This design was run with a modified .lib file in place of the original IHP SG13G2 PDK's. Gate delays, capacitances and power were changed (see the excerpt below), so these are not the results of the original IHP SG13G2. The PDK's .lef, .gds and wire RC files are unchanged.

--- src/rtl/ldst_sequencer.sv ---
// ldst_sequencer: multi-cycle load/store controller driving register-file and data-memory ports.
// Optional LDST_ADDR_CHECK_EN adds an err output and aborts on address overflow.
module ldst_sequencer #(
  parameter int DATA_W = 64,
  parameter int ADDR_W = 5,
  parameter int REG_W  = 5
) (
  input  logic              clk,
  input  logic              rst_n,
  input  logic              req,
  input  logic              op,
  input  logic [REG_W-1:0]  rd_rs,
  input  logic [REG_W-1:0]  base,
  input  logic [ADDR_W-1:0] offset,
  output logic              ready,
  output logic              done,
`ifdef LDST_ADDR_CHECK_EN
  output logic              err,
`endif
  output logic [REG_W-1:0]  rf_ra,
  output logic [REG_W-1:0]  rf_rb,
  input  logic [DATA_W-1:0] rf_douta,
  input  logic [DATA_W-1:0] rf_doutb,
  output logic [REG_W-1:0]  rf_rw,
  output logic              rf_we,
  output logic [DATA_W-1:0] rf_din,
  output logic [ADDR_W-1:0] mem_addr,
  output logic              mem_we,
  output logic [DATA_W-1:0] mem_din,
  input  logic [DATA_W-1:0] mem_dout
);
  typedef enum logic [2:0] {IDLE, READ, ADDR, MEM, WB, ABRT} state_t;
  state_t state_q, state_d;
  logic op_q, op_d;
  logic [REG_W-1:0] rd_rs_q, rd_rs_d, base_q, base_d;
  logic [ADDR_W-1:0] offset_q, offset_d, addr_q, addr_d, sum;
  logic [DATA_W-1:0] data_q, data_d;
  logic carry, bad;
  assign {carry, sum} = {1'b0, rf_doutb[ADDR_W-1:0]} + {1'b0, offset_q};
`ifdef LDST_ADDR_CHECK_EN
  assign bad = carry | (|rf_doutb[DATA_W-1:ADDR_W]);
`else
  logic unused_hi;
  assign unused_hi = carry ^ (^rf_doutb[DATA_W-1:ADDR_W]);
  assign bad = 1'b0;
`endif
  always_comb begin
    state_d = state_q;
    op_d = op_q;
    rd_rs_d = rd_rs_q;
    base_d = base_q;
    offset_d = offset_q;
    addr_d = addr_q;
    data_d = data_q;
    case (state_q)
      IDLE: if (req) begin
        op_d = op;
        rd_rs_d = rd_rs;
        base_d = base;
        offset_d = offset;
        state_d = READ;
      end
      READ: state_d = ADDR;
      ADDR: begin
        addr_d = sum;
        data_d = rf_douta;
        state_d = bad ? ABRT : MEM;
      end
      MEM: state_d = op_q ? IDLE : WB;
      default: state_d = IDLE;
    endcase
  end
  always_ff @(posedge clk or negedge rst_n) begin
    if (!rst_n) begin
      state_q <= IDLE;
      op_q <= 1'b0;
      rd_rs_q <= '0;
      base_q <= '0;
      offset_q <= '0;
      addr_q <= '0;
      data_q <= '0;
    end else begin
      state_q <= state_d;
      op_q <= op_d;
      rd_rs_q <= rd_rs_d;
      base_q <= base_d;
      offset_q <= offset_d;
      addr_q <= addr_d;
      data_q <= data_d;
    end
  end
  // Outputs decode straight from state so reset clears every strobe asynchronously.
  assign ready = state_q == IDLE;
  assign done = (state_q == MEM && op_q) || state_q == WB || state_q == ABRT;
`ifdef LDST_ADDR_CHECK_EN
  assign err = state_q == ABRT;
`endif
  assign rf_ra = ready ? '0 : rd_rs_q;
  assign rf_rb = ready ? '0 : base_q;
  assign rf_we = state_q == WB;
  assign rf_rw = rf_we ? rd_rs_q : '0;
  assign rf_din = rf_we ? mem_dout : '0;
  assign mem_addr = state_q == MEM ? addr_q : '0;
  assign mem_we = state_q == MEM && op_q;
  assign mem_din = mem_we ? data_q : '0;
endmodule
--- config.mk ---
export PLATFORM = ihp-sg13g2
export DESIGN_NAME = ldst_sequencer
export DESIGN_NICKNAME = d
export VERILOG_FILES = /design/src/rtl/ldst_sequencer.sv
export SDC_FILE = /design/constraint.sdc
export NUM_CORES = 1
export LEC_CHECK = 0
export ABC_AREA = 1
export BUFFER_PORTS_ARGS = -buffer_cell sg13g2_buf_2
export CAP_MARGIN = 20
export CORE_MARGIN = 18
export CORE_UTILIZATION = 46
export DETAILED_ROUTE_END_ITERATION = 10
export LIB_FILES = /design/modified/sg13g2_stdcell_typ_1p20V_25C.lib
export PLACE_DENSITY = 0.95
export SLEW_MARGIN = 20
export SYNTH_ARGS = -nofsm -noshare
export SYNTH_HDL_FRONTEND = slang
export SYNTH_SLANG_ARGS = --single-unit
--- constraint.sdc ---
create_clock -name clk -period 3.9 [get_ports clk]
set_clock_uncertainty 0.2 [all_clocks]
set_input_delay 0.585 -clock clk [delete_from_list [all_inputs] [get_ports clk]]
set_output_delay 0.585 -clock clk [all_outputs]
set_load 0.02 [all_outputs]
--- ihp-sg13g2_excerpts/config.mk ---
# Excerpt of ihp-sg13g2/config.mk
# The design's config.mk overrides what is set with ?=.
export DONT_USE_CELLS += \
sg13g2_lgcp_1 \
sg13g2_sighold \
sg13g2_slgcp_1 \
sg13g2_dfrbp_2
export IO_PLACER_V ?= Metal2
export IO_PLACER_H ?= Metal3
export CORE_MARGIN ?= 17.5
export PLACE_DENSITY ?= 0.65
export MIN_ROUTING_LAYER    ?= Metal2
export MAX_ROUTING_LAYER    ?= Metal5
--- ihp-sg13g2_excerpts/tech.lef ---
# Excerpt of ihp-sg13g2/lef/sg13g2_tech.lef
LAYER Metal1
  TYPE ROUTING ;
  DIRECTION HORIZONTAL ;
  PITCH 0.42 ;
  WIDTH 0.16 ;
END Metal1
LAYER Metal2
  TYPE ROUTING ;
  DIRECTION VERTICAL ;
  PITCH 0.48 ;
  WIDTH 0.20 ;
END Metal2
LAYER Metal3
  TYPE ROUTING ;
  DIRECTION HORIZONTAL ;
  PITCH 0.42 ;
  WIDTH 0.20 ;
END Metal3
LAYER Metal4
  TYPE ROUTING ;
  DIRECTION VERTICAL ;
  PITCH 0.48 ;
  WIDTH 0.20 ;
END Metal4
LAYER Metal5
  TYPE ROUTING ;
  DIRECTION HORIZONTAL ;
  PITCH 0.42 ;
  WIDTH 0.20 ;
END Metal5
# Excerpt of ihp-sg13g2/lef/sg13g2_stdcell.lef
SITE CoreSite
  CLASS CORE ;
  SIZE 0.48 BY 3.78 ;
END CoreSite
--- ihp-sg13g2_excerpts/setRC.tcl ---
# Excerpt of ihp-sg13g2/setRC.tcl
# Resistance in kohm and capacitance in pF, per um of wire. Final timing uses extracted values instead.
set_layer_rc -layer Metal2 -resistance 2.53519E-03 -capacitance 1.69121E-04
set_layer_rc -layer Metal3 -resistance 1.54329E-03 -capacitance 1.82832E-04
set_layer_rc -layer Metal4 -resistance 6.31424E-04 -capacitance 1.66454E-04
set_layer_rc -layer Metal5 -resistance 6.84051E-04 -capacitance 8.57431E-05
set_wire_rc -signal -resistance 2.07259E-03 -capacitance 1.73072E-04
set_wire_rc -clock -resistance 2.48603E-03 -capacitance 1.44812E-04
--- ihp-sg13g2_excerpts/modified/cells.lib ---
/* Modified .lib (not the original IHP SG13G2 values) */
/* An excerpt, not the whole library; the values are the modified ones that the flow read. Cells:
   for some kinds of gate, the type with the most total area after synthesis. Some cells of the
   worst setup path after synthesis are included. Some of that path's arcs have their delay table,
   with only the index points near the path's slews and loads. The other tables are samples, cut to
   their first index points. Everything else is left out. */
/* /design/modified/sg13g2_stdcell_typ_1p20V_25C.lib (modified) */
library (sg13g2_stdcell_typ_1p20V_25C) {
  delay_model : table_lookup;
  capacitive_load_unit (1,pf);
  leakage_power_unit : "1pW";
  time_unit : "1ns";
  voltage_unit : "1V";
  nom_voltage : 1.2;
  power_lut_template (POWER_7x7ds1) {
    variable_1 : input_transition_time;
    variable_2 : total_output_net_capacitance;
  }
  lu_table_template (TIMING_DELAY_7x7ds1) {
    variable_1 : input_net_transition;
    variable_2 : total_output_net_capacitance;
  }
  power_lut_template (passive_POWER_7x1ds1) {
    variable_1 : input_transition_time;
  }
  cell (sg13g2_a21o_1) {
    area : 12.7008;
    cell_leakage_power : 182.04;
    pin (X) {
      direction : "output";
      function : "((A1*A2)+B1)";
      timing () {
        related_pin : "A1";
        timing_sense : positive_unate;
        timing_type : combinational;
        cell_rise (TIMING_DELAY_7x7ds1) {
          index_1 ("0.0186, 0.0966, 0.174");
          index_2 ("0.001, 0.0234, 0.039");
          values ( \
            "0.11873, 0.222646, 0.287345", \
            "0.171465, 0.275565, 0.340233", \
            "0.208838, 0.314589, 0.379307" \
          );
        }
      }
    }
    pin (A1) {
      direction : "input";
      capacitance : 0.00296216;
      rise_capacitance : 0.00295388;
      fall_capacitance : 0.00297046;
    }
    pin (A2) {
      direction : "input";
      capacitance : 0.00306;
      rise_capacitance : 0.00310802;
      fall_capacitance : 0.00301198;
    }
    pin (B1) {
      direction : "input";
      capacitance : 0.00286848;
      rise_capacitance : 0.0029386;
      fall_capacitance : 0.00279837;
    }
  }
  cell (sg13g2_and2_1) {
    area : 9.072;
    cell_leakage_power : 191.278;
    pin (X) {
      direction : "output";
      function : "(A*B)";
      timing () {
        related_pin : "A";
        timing_sense : positive_unate;
        timing_type : combinational;
        cell_rise (TIMING_DELAY_7x7ds1) {
          index_1 ("0.0186, 0.0966");
          index_2 ("0.001, 0.0234");
          values ( \
            "0.121987, 0.248551", \
            "0.181216, 0.309571" \
          );
        }
      }
    }
    pin (A) {
      direction : "input";
      capacitance : 0.00325448;
      rise_capacitance : 0.00325679;
      fall_capacitance : 0.00325215;
    }
    pin (B) {
      direction : "input";
      capacitance : 0.00324623;
      rise_capacitance : 0.00331456;
      fall_capacitance : 0.00317791;
    }
  }
  cell (sg13g2_buf_4) {
    area : 14.5152;
    pin (X) {
      direction : "output";
      function : "A";
      timing () {
        related_pin : "A";
        timing_sense : positive_unate;
        timing_type : combinational;
        cell_fall (TIMING_DELAY_7x7ds1) {
          index_1 ("0.0186, 0.0966, 0.174");
          index_2 ("0.001, 0.0936, 0.156");
          values ( \
            "0.0974136, 0.197568, 0.252812", \
            "0.155758, 0.257486, 0.312975", \
            "0.194259, 0.299241, 0.35468" \
          );
        }
      }
    }
    pin (A) {
      direction : "input";
      capacitance : 0.00362811;
      rise_capacitance : 0.00378202;
      fall_capacitance : 0.00347421;
    }
  }
  cell (sg13g2_buf_8) {
    area : 23.5872;
    cell_leakage_power : 1295.33;
    pin (X) {
      direction : "output";
      function : "A";
    }
    pin (A) {
      direction : "input";
      capacitance : 0.00839446;
      rise_capacitance : 0.00853467;
      fall_capacitance : 0.00825427;
    }
  }
  cell (sg13g2_dfrbpq_1) {
    area : 48.9888;
    cell_leakage_power : 479.885;
    pin (Q) {
      direction : "output";
      function : "IQ";
      timing () {
        related_pin : "CLK";
        timing_sense : non_unate;
        timing_type : rising_edge;
        cell_rise (TIMING_DELAY_7x7ds1) {
          index_1 ("0.0186, 0.0966, 0.174");
          index_2 ("0.001, 0.0234");
          values ( \
            "0.209458, 0.296885", \
            "0.259803, 0.348001", \
            "0.2942, 0.382235" \
          );
        }
      }
    }
    pin (CLK) {
      direction : "input";
      capacitance : 0.00252041;
      rise_capacitance : 0.00270211;
      fall_capacitance : 0.00230842;
      internal_power () {
        rise_power (passive_POWER_7x1ds1) {
          index_1 ("0.0186, 0.0966");
          values ( \
            "0.0135876, 0.0131124" \
          );
        }
      }
    }
    pin (D) {
      direction : "input";
      capacitance : 0.00129185;
      rise_capacitance : 0.00128267;
      fall_capacitance : 0.00130105;
    }
    pin (RESET_B) {
      direction : "input";
      capacitance : 0.00462886;
      rise_capacitance : 0.0046379;
      fall_capacitance : 0.00462133;
    }
    ff (IQ,IQN) {
      clear : "RESET_B'";
      clocked_on : "CLK";
      next_state : "D";
    }
  }
  cell (sg13g2_inv_1) {
    area : 5.4432;
    cell_leakage_power : 107.735;
    pin (Y) {
      direction : "output";
      function : "!(A)";
    }
    pin (A) {
      direction : "input";
      capacitance : 0.00341227;
      rise_capacitance : 0.00347385;
      fall_capacitance : 0.00335069;
    }
  }
  cell (sg13g2_inv_2) {
    area : 7.2576;
    pin (Y) {
      direction : "output";
      function : "!(A)";
      timing () {
        related_pin : "A";
        timing_sense : negative_unate;
        timing_type : combinational;
        cell_fall (TIMING_DELAY_7x7ds1) {
          index_1 ("0.3294, 0.6408");
          index_2 ("0.001, 0.0468, 0.078");
          values ( \
            "0.069034, 0.258401, 0.331537", \
            "0.0880594, 0.354278, 0.453613" \
          );
        }
      }
    }
    pin (A) {
      direction : "input";
      capacitance : 0.00675311;
      rise_capacitance : 0.00687392;
      fall_capacitance : 0.00663229;
    }
  }
  cell (sg13g2_mux2_1) {
    area : 18.144;
    cell_leakage_power : 229.095;
    pin (X) {
      direction : "output";
      function : "(!S*A0)+(S*A1)";
      timing () {
        related_pin : "A0";
        timing_sense : positive_unate;
        timing_type : combinational;
        cell_rise (TIMING_DELAY_7x7ds1) {
          index_1 ("0.0186, 0.0966, 0.174");
          index_2 ("0.001, 0.0234, 0.039");
          values ( \
            "0.108867, 0.206182, 0.267351", \
            "0.157805, 0.255578, 0.31688", \
            "0.191107, 0.290111, 0.35161" \
          );
        }
      }
      internal_power () {
        related_pin : "S";
        rise_power (POWER_7x7ds1) {
          index_1 ("0.0186, 0.0966");
          index_2 ("0.001, 0.0234");
          values ( \
            "0.0084414, 0.00879535", \
            "0.00835645, 0.00869246" \
          );
        }
      }
    }
    pin (A0) {
      direction : "input";
      capacitance : 0.00347569;
      rise_capacitance : 0.00352876;
      fall_capacitance : 0.0034226;
    }
    pin (A1) {
      direction : "input";
      capacitance : 0.00360576;
      rise_capacitance : 0.00365862;
      fall_capacitance : 0.0035529;
    }
    pin (S) {
      direction : "input";
      capacitance : 0.00631289;
      rise_capacitance : 0.00637074;
      fall_capacitance : 0.00625504;
    }
  }
  cell (sg13g2_nand2_1) {
    area : 7.2576;
    cell_leakage_power : 97.4947;
    pin (Y) {
      direction : "output";
      function : "!(A*B)";
      timing () {
        related_pin : "A";
        timing_sense : negative_unate;
        timing_type : combinational;
        cell_rise (TIMING_DELAY_7x7ds1) {
          index_1 ("0.0186, 0.0966, 0.174");
          index_2 ("0.001, 0.0234");
          values ( \
            "0.0440729, 0.168509", \
            "0.0847889, 0.251255", \
            "0.105108, 0.316818" \
          );
        }
      }
    }
    pin (A) {
      direction : "input";
      capacitance : 0.00337654;
      rise_capacitance : 0.00342534;
      fall_capacitance : 0.00332774;
    }
    pin (B) {
      direction : "input";
      capacitance : 0.0034844;
      rise_capacitance : 0.00362236;
      fall_capacitance : 0.00334643;
    }
  }
  cell (sg13g2_nor2b_1) {
    area : 9.072;
    cell_leakage_power : 207.11;
    pin (Y) {
      direction : "output";
      function : "!(A+!B_N)";
      timing () {
        related_pin : "A";
        timing_sense : negative_unate;
        timing_type : combinational;
        cell_rise (TIMING_DELAY_7x7ds1) {
          index_1 ("0.0186, 0.0966");
          index_2 ("0.001, 0.0234");
          values ( \
            "0.0402671, 0.19162", \
            "0.0664097, 0.23183" \
          );
        }
      }
      internal_power () {
        related_pin : "B_N";
        rise_power (POWER_7x7ds1) {
          index_1 ("0.0186, 0.0966, 0.174");
          index_2 ("0.001, 0.0234");
          values ( \
            "0.00580657, 0.00602916", \
            "0.00567398, 0.00595889", \
            "0.0056296, 0.00589129" \
          );
        }
      }
    }
    pin (A) {
      direction : "input";
      capacitance : 0.00277731;
      rise_capacitance : 0.00284751;
      fall_capacitance : 0.0027071;
    }
    pin (B_N) {
      direction : "input";
      capacitance : 0.00215263;
      rise_capacitance : 0.00218132;
      fall_capacitance : 0.00212395;
    }
  }
  cell (sg13g2_nor3_1) {
    area : 9.072;
    pin (Y) {
      direction : "output";
      function : "!(A+B+C)";
      timing () {
        related_pin : "C";
        timing_sense : negative_unate;
        timing_type : combinational;
        cell_rise (TIMING_DELAY_7x7ds1) {
          index_1 ("0.0186, 0.0966, 0.174");
          index_2 ("0.0234, 0.039");
          values ( \
            "0.291729, 0.447469", \
            "0.325265, 0.481616", \
            "0.359838, 0.515832" \
          );
        }
      }
    }
    pin (A) {
      direction : "input";
      capacitance : 0.00286043;
      rise_capacitance : 0.00282162;
      fall_capacitance : 0.00289923;
    }
    pin (B) {
      direction : "input";
      capacitance : 0.00287115;
      rise_capacitance : 0.00286202;
      fall_capacitance : 0.00288029;
    }
    pin (C) {
      direction : "input";
      capacitance : 0.00275382;
      rise_capacitance : 0.00282737;
      fall_capacitance : 0.00268027;
    }
  }
  cell (sg13g2_o21ai_1) {
    area : 9.072;
    cell_leakage_power : 144.37;
    pin (Y) {
      direction : "output";
      function : "!((A1+A2)*B1)";
      timing () {
        related_pin : "A1";
        timing_sense : negative_unate;
        timing_type : combinational;
        cell_rise (TIMING_DELAY_7x7ds1) {
          index_1 ("0.0186, 0.0966");
          index_2 ("0.001, 0.0234");
          values ( \
            "0.0828835, 0.277297", \
            "0.118232, 0.31748" \
          );
        }
      }
    }
    pin (A1) {
      direction : "input";
      capacitance : 0.00428187;
      rise_capacitance : 0.00439951;
      fall_capacitance : 0.00416423;
    }
    pin (A2) {
      direction : "input";
      capacitance : 0.00424256;
      rise_capacitance : 0.00447998;
      fall_capacitance : 0.00400515;
    }
    pin (B1) {
      direction : "input";
      capacitance : 0.00407623;
      rise_capacitance : 0.00419052;
      fall_capacitance : 0.00396194;
    }
  }
  cell (sg13g2_xnor2_1) {
    area : 14.5152;
    cell_leakage_power : 185.029;
    pin (Y) {
      direction : "output";
      function : "!(A^B)";
      timing () {
        related_pin : "A";
        timing_sense : non_unate;
        timing_type : combinational;
        cell_rise (TIMING_DELAY_7x7ds1) {
          index_1 ("0.0186, 0.0966, 0.174");
          index_2 ("0.001, 0.0234, 0.039");
          values ( \
            "0.0864898, 0.2964, 0.439392", \
            "0.130281, 0.347547, 0.491118", \
            "0.157485, 0.391724, 0.536534" \
          );
        }
      }
    }
    pin (A) {
      direction : "input";
      capacitance : 0.0062964;
      rise_capacitance : 0.00633358;
      fall_capacitance : 0.00625923;
    }
    pin (B) {
      direction : "input";
      capacitance : 0.00569891;
      rise_capacitance : 0.00572276;
      fall_capacitance : 0.00567505;
    }
  }
}
# results with the modified .lib
# [Cells and area after synthesis, for the excerpt's cell types]
[synth_cell_usage] cell="dfrbpq_1" count=88 area_um2=4311.0
[synth_cell_usage] cell="mux2_1" count=72 area_um2=1306.4
[synth_cell_usage] cell="nor2b_1" count=144 area_um2=1306.4
[synth_cell_usage] cell="buf_8" count=15 area_um2=353.8
[synth_cell_usage] cell="a21o_1" count=8 area_um2=101.6
[synth_cell_usage] cell="inv_1" count=17 area_um2=92.5
[synth_cell_usage] cell="xnor2_1" count=4 area_um2=58.1
[synth_cell_usage] cell="nor3_1" count=5 area_um2=45.4
[synth_cell_usage] cell="buf_4" count=3 area_um2=43.5
[synth_cell_usage] cell="inv_2" count=4 area_um2=29.0
[synth_cell_usage] cell="and2_1" count=2 area_um2=18.1
[synth_cell_usage] cell="o21ai_1" count=1 area_um2=9.1
[synth_cell_usage] cell="nand2_1" count=1 area_um2=7.3
[synth_cell_usage] cell="types not in the excerpt (7)" count=50 area_um2=448.2
[synth_cell_usage] cell="all cells" count=414 area_um2=8130.3

# [Worst setup path after synthesis, arc by arc]
# No wires, ideal clock.
[synth_launch] path_type="reg2out" launch_clock_arrival_ns=0.0000
[synth_path_arcs] cell="dfrbpq_1" arc="CLK->Q" edges="rise->rise" input_transition_ns=0.0000 fanout=5 output_load_pF=0.0178 arc_delay_ns=0.2630 t_out_ns=0.2630
[synth_path_arcs] cell="inv_1" arc="A->Y" edges="rise->fall" input_transition_ns=0.1096 fanout=1 output_load_pF=0.0027 arc_delay_ns=0.0610 t_out_ns=0.3240
[synth_path_arcs] cell="nor3_1" arc="C->Y" edges="fall->rise" input_transition_ns=0.0407 fanout=2 output_load_pF=0.0269 arc_delay_ns=0.3360 t_out_ns=0.6600
[synth_path_arcs] cell="inv_2" arc="A->Y" edges="rise->fall" input_transition_ns=0.4168 fanout=6 output_load_pF=0.0144 arc_delay_ns=0.1362 t_out_ns=0.7961
[synth_path_arcs] cell="buf_4" arc="A->X" edges="fall->fall" input_transition_ns=0.1088 fanout=10 output_load_pF=0.0278 arc_delay_ns=0.1914 t_out_ns=0.9876
[synth_path_arcs] cell="buf_4" arc="A->X" edges="fall->fall" input_transition_ns=0.0603 fanout=10 output_load_pF=0.0270 arc_delay_ns=0.1570 t_out_ns=1.1446
[synth_path_arcs] cell="nor2b_1" arc="A->Y" edges="fall->rise" input_transition_ns=0.0570 fanout=1 output_load_pF=0.0200 arc_delay_ns=0.1874 t_out_ns=1.3320
[synth_capture] arrival_ns=1.3320 required_ns=3.1150 slack_ns=1.7830

# results with the modified .lib
==> key figures <==
Critical path
  – Worst Path Arrival: 2.48 ns
  – Critical path peak fanout: 8
  – Worst Path Required: 3.12 ns
  – Crit path max-delay cell type: dfrbpq_1
  – Crit Path Class: register to output port
  – CP most frequent cell: buf_1
  – Crit path cell chain: inv_1, nor3_1, inv_2, buf_1, buf_1, buf_1, nor2b_1, buf_2
  – Largest stage delay on the critical path: 0.32 ns
  – Worst Setup End Kind: output port
  – Critical Path Source Type: register

STA
  – Max-fanout violation count: 1
  – Worst slew pin tran: 0.4072 ns
  – RSZ-0062 raised after global routing: no
  – Pins Over Slew Limit: 0
  – Setup_tns: 0 ns
  – Endpoints failing hold: 0
  – Setup Viol. Count Final: 0
  – Fmax achieved: 305.9 MHz
  – Fin crit share: 0.8383
  – Relative slew margins: 0.8376
  – Min cycle time layout: 3.269 ns

Job
  – Max-cap violation count: 0

Cells and area
  – Final-stage net count: 976
  – Final-layout fill cell count: 811
  – Final Core Density: 0.6610
  – Synthesis-to-finish area growth: 38.43%
  – Share of cells above drive strength 1: 0.4397
  – # diodes: 0

Power
  – Pleak: 0.6542 uW
  – Worst-case vdd ir drop: 3.755 mV
  – P per Cell Area: 394.7 nW/um^2

Yosys
  – Main flop type after synthesis: dfrbpq_1
  – Seq cells post-synth: 88
  – Synth Cell Area: 8130 sq um
  – Post-synthesis cell count: 414
  – Synthesis warning total: 1
  – Mapped Nets: 625
  – Library cells used by synthesis: 20
  – Sequential share of the synthesized area: 0.5302
  – Avg Cell Area, Syn: 19.64 sq um

Drt
  – Via/cell ratio: 5.348
  – DRC Markers: 0
  – Final ANT Viol Nets: 0
  – Final wirelength: 22,670 um
  – Routed vias: 4,123
  – DR iter-0 viols: 200
  – WL/cell: 29.40 um
  – DRT Pass-1 Iters: 4

GRT
  – Global-route wire length before repair: 32,760 um
  – Pin count of the biggest net entering global routing: 17
  – GRT Total Usage: 0.1035
  – Total gr overflow: 0
  – Vias in the first global route: 4,279
  – Initial antenna violation count: 0

Die
  – Die Area: 28,540 sq um
  – Num rows: 34
  – Tap cells: 0
  – I/O pin total: 363
  – Die Wd: 168.9 um
  – Initial Util: 0.4775
  – Chip Height: 168.9 um
  – Core area: 17,030 sq um

Run status
  – Failing checks: fanout limit
  – Result of the run: complete, but fails checks

Clock network
  – CTS hold repair buffers: 0
  – Post-CTS resize count: 0
  – CTS tree: built
  – H-tree levels: 4
  – TritonCTS Buffers: 17
  – # Post-CTS Setup Buffers: 0
  – Skew-Pair Late Insertion Delay: 0.54 ns
  – Clk buf depth: 2
  – Worst-path clk slew: 0.06 ns
  – CTS Root Cell: buf_4
  – Clk sink count: 88

Placement
  – Final RePlAce weighted congestion: 0.5721
  – Port bufs: 303
  – Post-DP HPWL: 19,440 um

Min path
  – Worst hold path type: primary input to register
per-stage QoR:
| step | cells | area (sq um) | hold WS (ns) | setup slack [ns] | power [uW] |
|---|---|---|---|---|---|
| after global routing | 771 | 11250 | 0.07918 | 0.3207 | 4629 |
| after detailed placement | 746 | 10790 | 0.1283 | 1.193 | 3882 |
| after floorplan | 414 | 8130 | 0.1137 | 1.783 | 3546 |
| after global placement | 746 | 10790 | 0.1228 | 1.309 | 3814 |
| after CTS | 771 | 11250 | 0.1003 | 0.5995 | 4460 |
| final | 771 | 11250 | 0.1207 | 0.6308 | 4442 |
worst max-delay path, delay by kind of cell (launching register included):
family                 cells  cell delay (ns)
buffers and inverters      6             1.19
AND/OR/NAND/NOR            2             0.43
flip-flops                 1             0.32
logic make-up after synthesis:
group	synth area share
muxes	0.1607
DFF	0.5302
and+or+nand+nor	0.2002
AOI/OAI and AO/OA	0.02031
xor gates and xnor gates	0.01250
buffers and inverters	0.07610
path summary, 6_finish.rpt:
path                                   startpoint                       to  slack (ns)  cells after the start
min in group asynchronous                   rst_n   data_q[35]$_DFFE_PN0P_        0.15                      1
hold reg to reg                  op_q$_DFFE_PN0P_   state_q[2]$_DFFE_PN0P_        0.14                      1
max in group asynchronous                   rst_n    addr_q[1]$_DFFE_PN0P_        2.24                      4
hold / removal                       rf_douta[19]   data_q[19]$_DFFE_PN0P_        0.12                      2
setup reg to reg           state_q[2]$_DFFE_PN0P_  offset_q[2]$_DFFE_PN0P_        1.57                      7
setup / recovery           state_q[2]$_DFFE_PN0P_               rf_din[42]        0.63                      8
cell usage after synthesis, types with 2 or more instances:
master	number	area [sq um]
nor2b_1	144	1306
dfrbpq_1	88	4311
mux2_1	72	1306
nor2_1	30	217.7
inv_1	17	92.53
buf_8	15	353.8
a21o_1	8	101.6
a21oi_1	6	54.43
buf_1	6	43.55
nor3_1	5	45.36
inv_2	4	29.03
xnor2_1	4	58.06
buf_4	3	43.55
nor2_2	3	32.66
xor2_1	3	43.55
and2_1	2	18.14
registers in the layout, indices dropped and copies added, names as in the netlist:
register  cells
rd_rs_q       5
state_q       3
offset_q      5
op_q          1
data_q       64
addr_q        5
base_q        5
final cells by class:
cell class | instances | area [sq um] | share of cell area
sequential | 88 | 4311 | 0.3830
multi-input combinational | 279 | 3201 | 0.2844
timing repair buffer | 357 | 3146 | 0.2795
clock buffer | 25 | 464.5 | 0.04127
inverter | 22 | 132.5 | 0.01177
placed cells by master, fill, tap and decap left out:
cell type / instances
buf_2: 314
nor2b_1: 144
dfrbpq_1: 88
mux2_1: 72
buf_1: 51
nor2_1: 30
inv_1: 17
buf_8: 16
a21o_1: 8
a21oi_1: 6
nor3_1: 5
inv_2: 4
xnor2_1: 4
nor2_2: 3
xor2_1: 3
and2_1: 2
inv_4: 1
o21ai_1: 1
nand2_1: 1
buf_4: 1
routing by layer:
metal / wire (um) / vias to the layer above / track usage
Metal5: 1 / - / 0
Metal1: - / 2099 / -
Metal3: 8448 / 75 / 0.1415
Metal2: 13760 / 1947 / 0.2899
Metal4: 460 / 2 / 0.001120
where the power goes:
| group | switching (uW) | internal, uW |
|---|---|---|
| combinational | 613 | 827 |
| clock | 221 | 365 |
| sequential | 152 | 2260 |
Power figures use the tool's default switching activity.
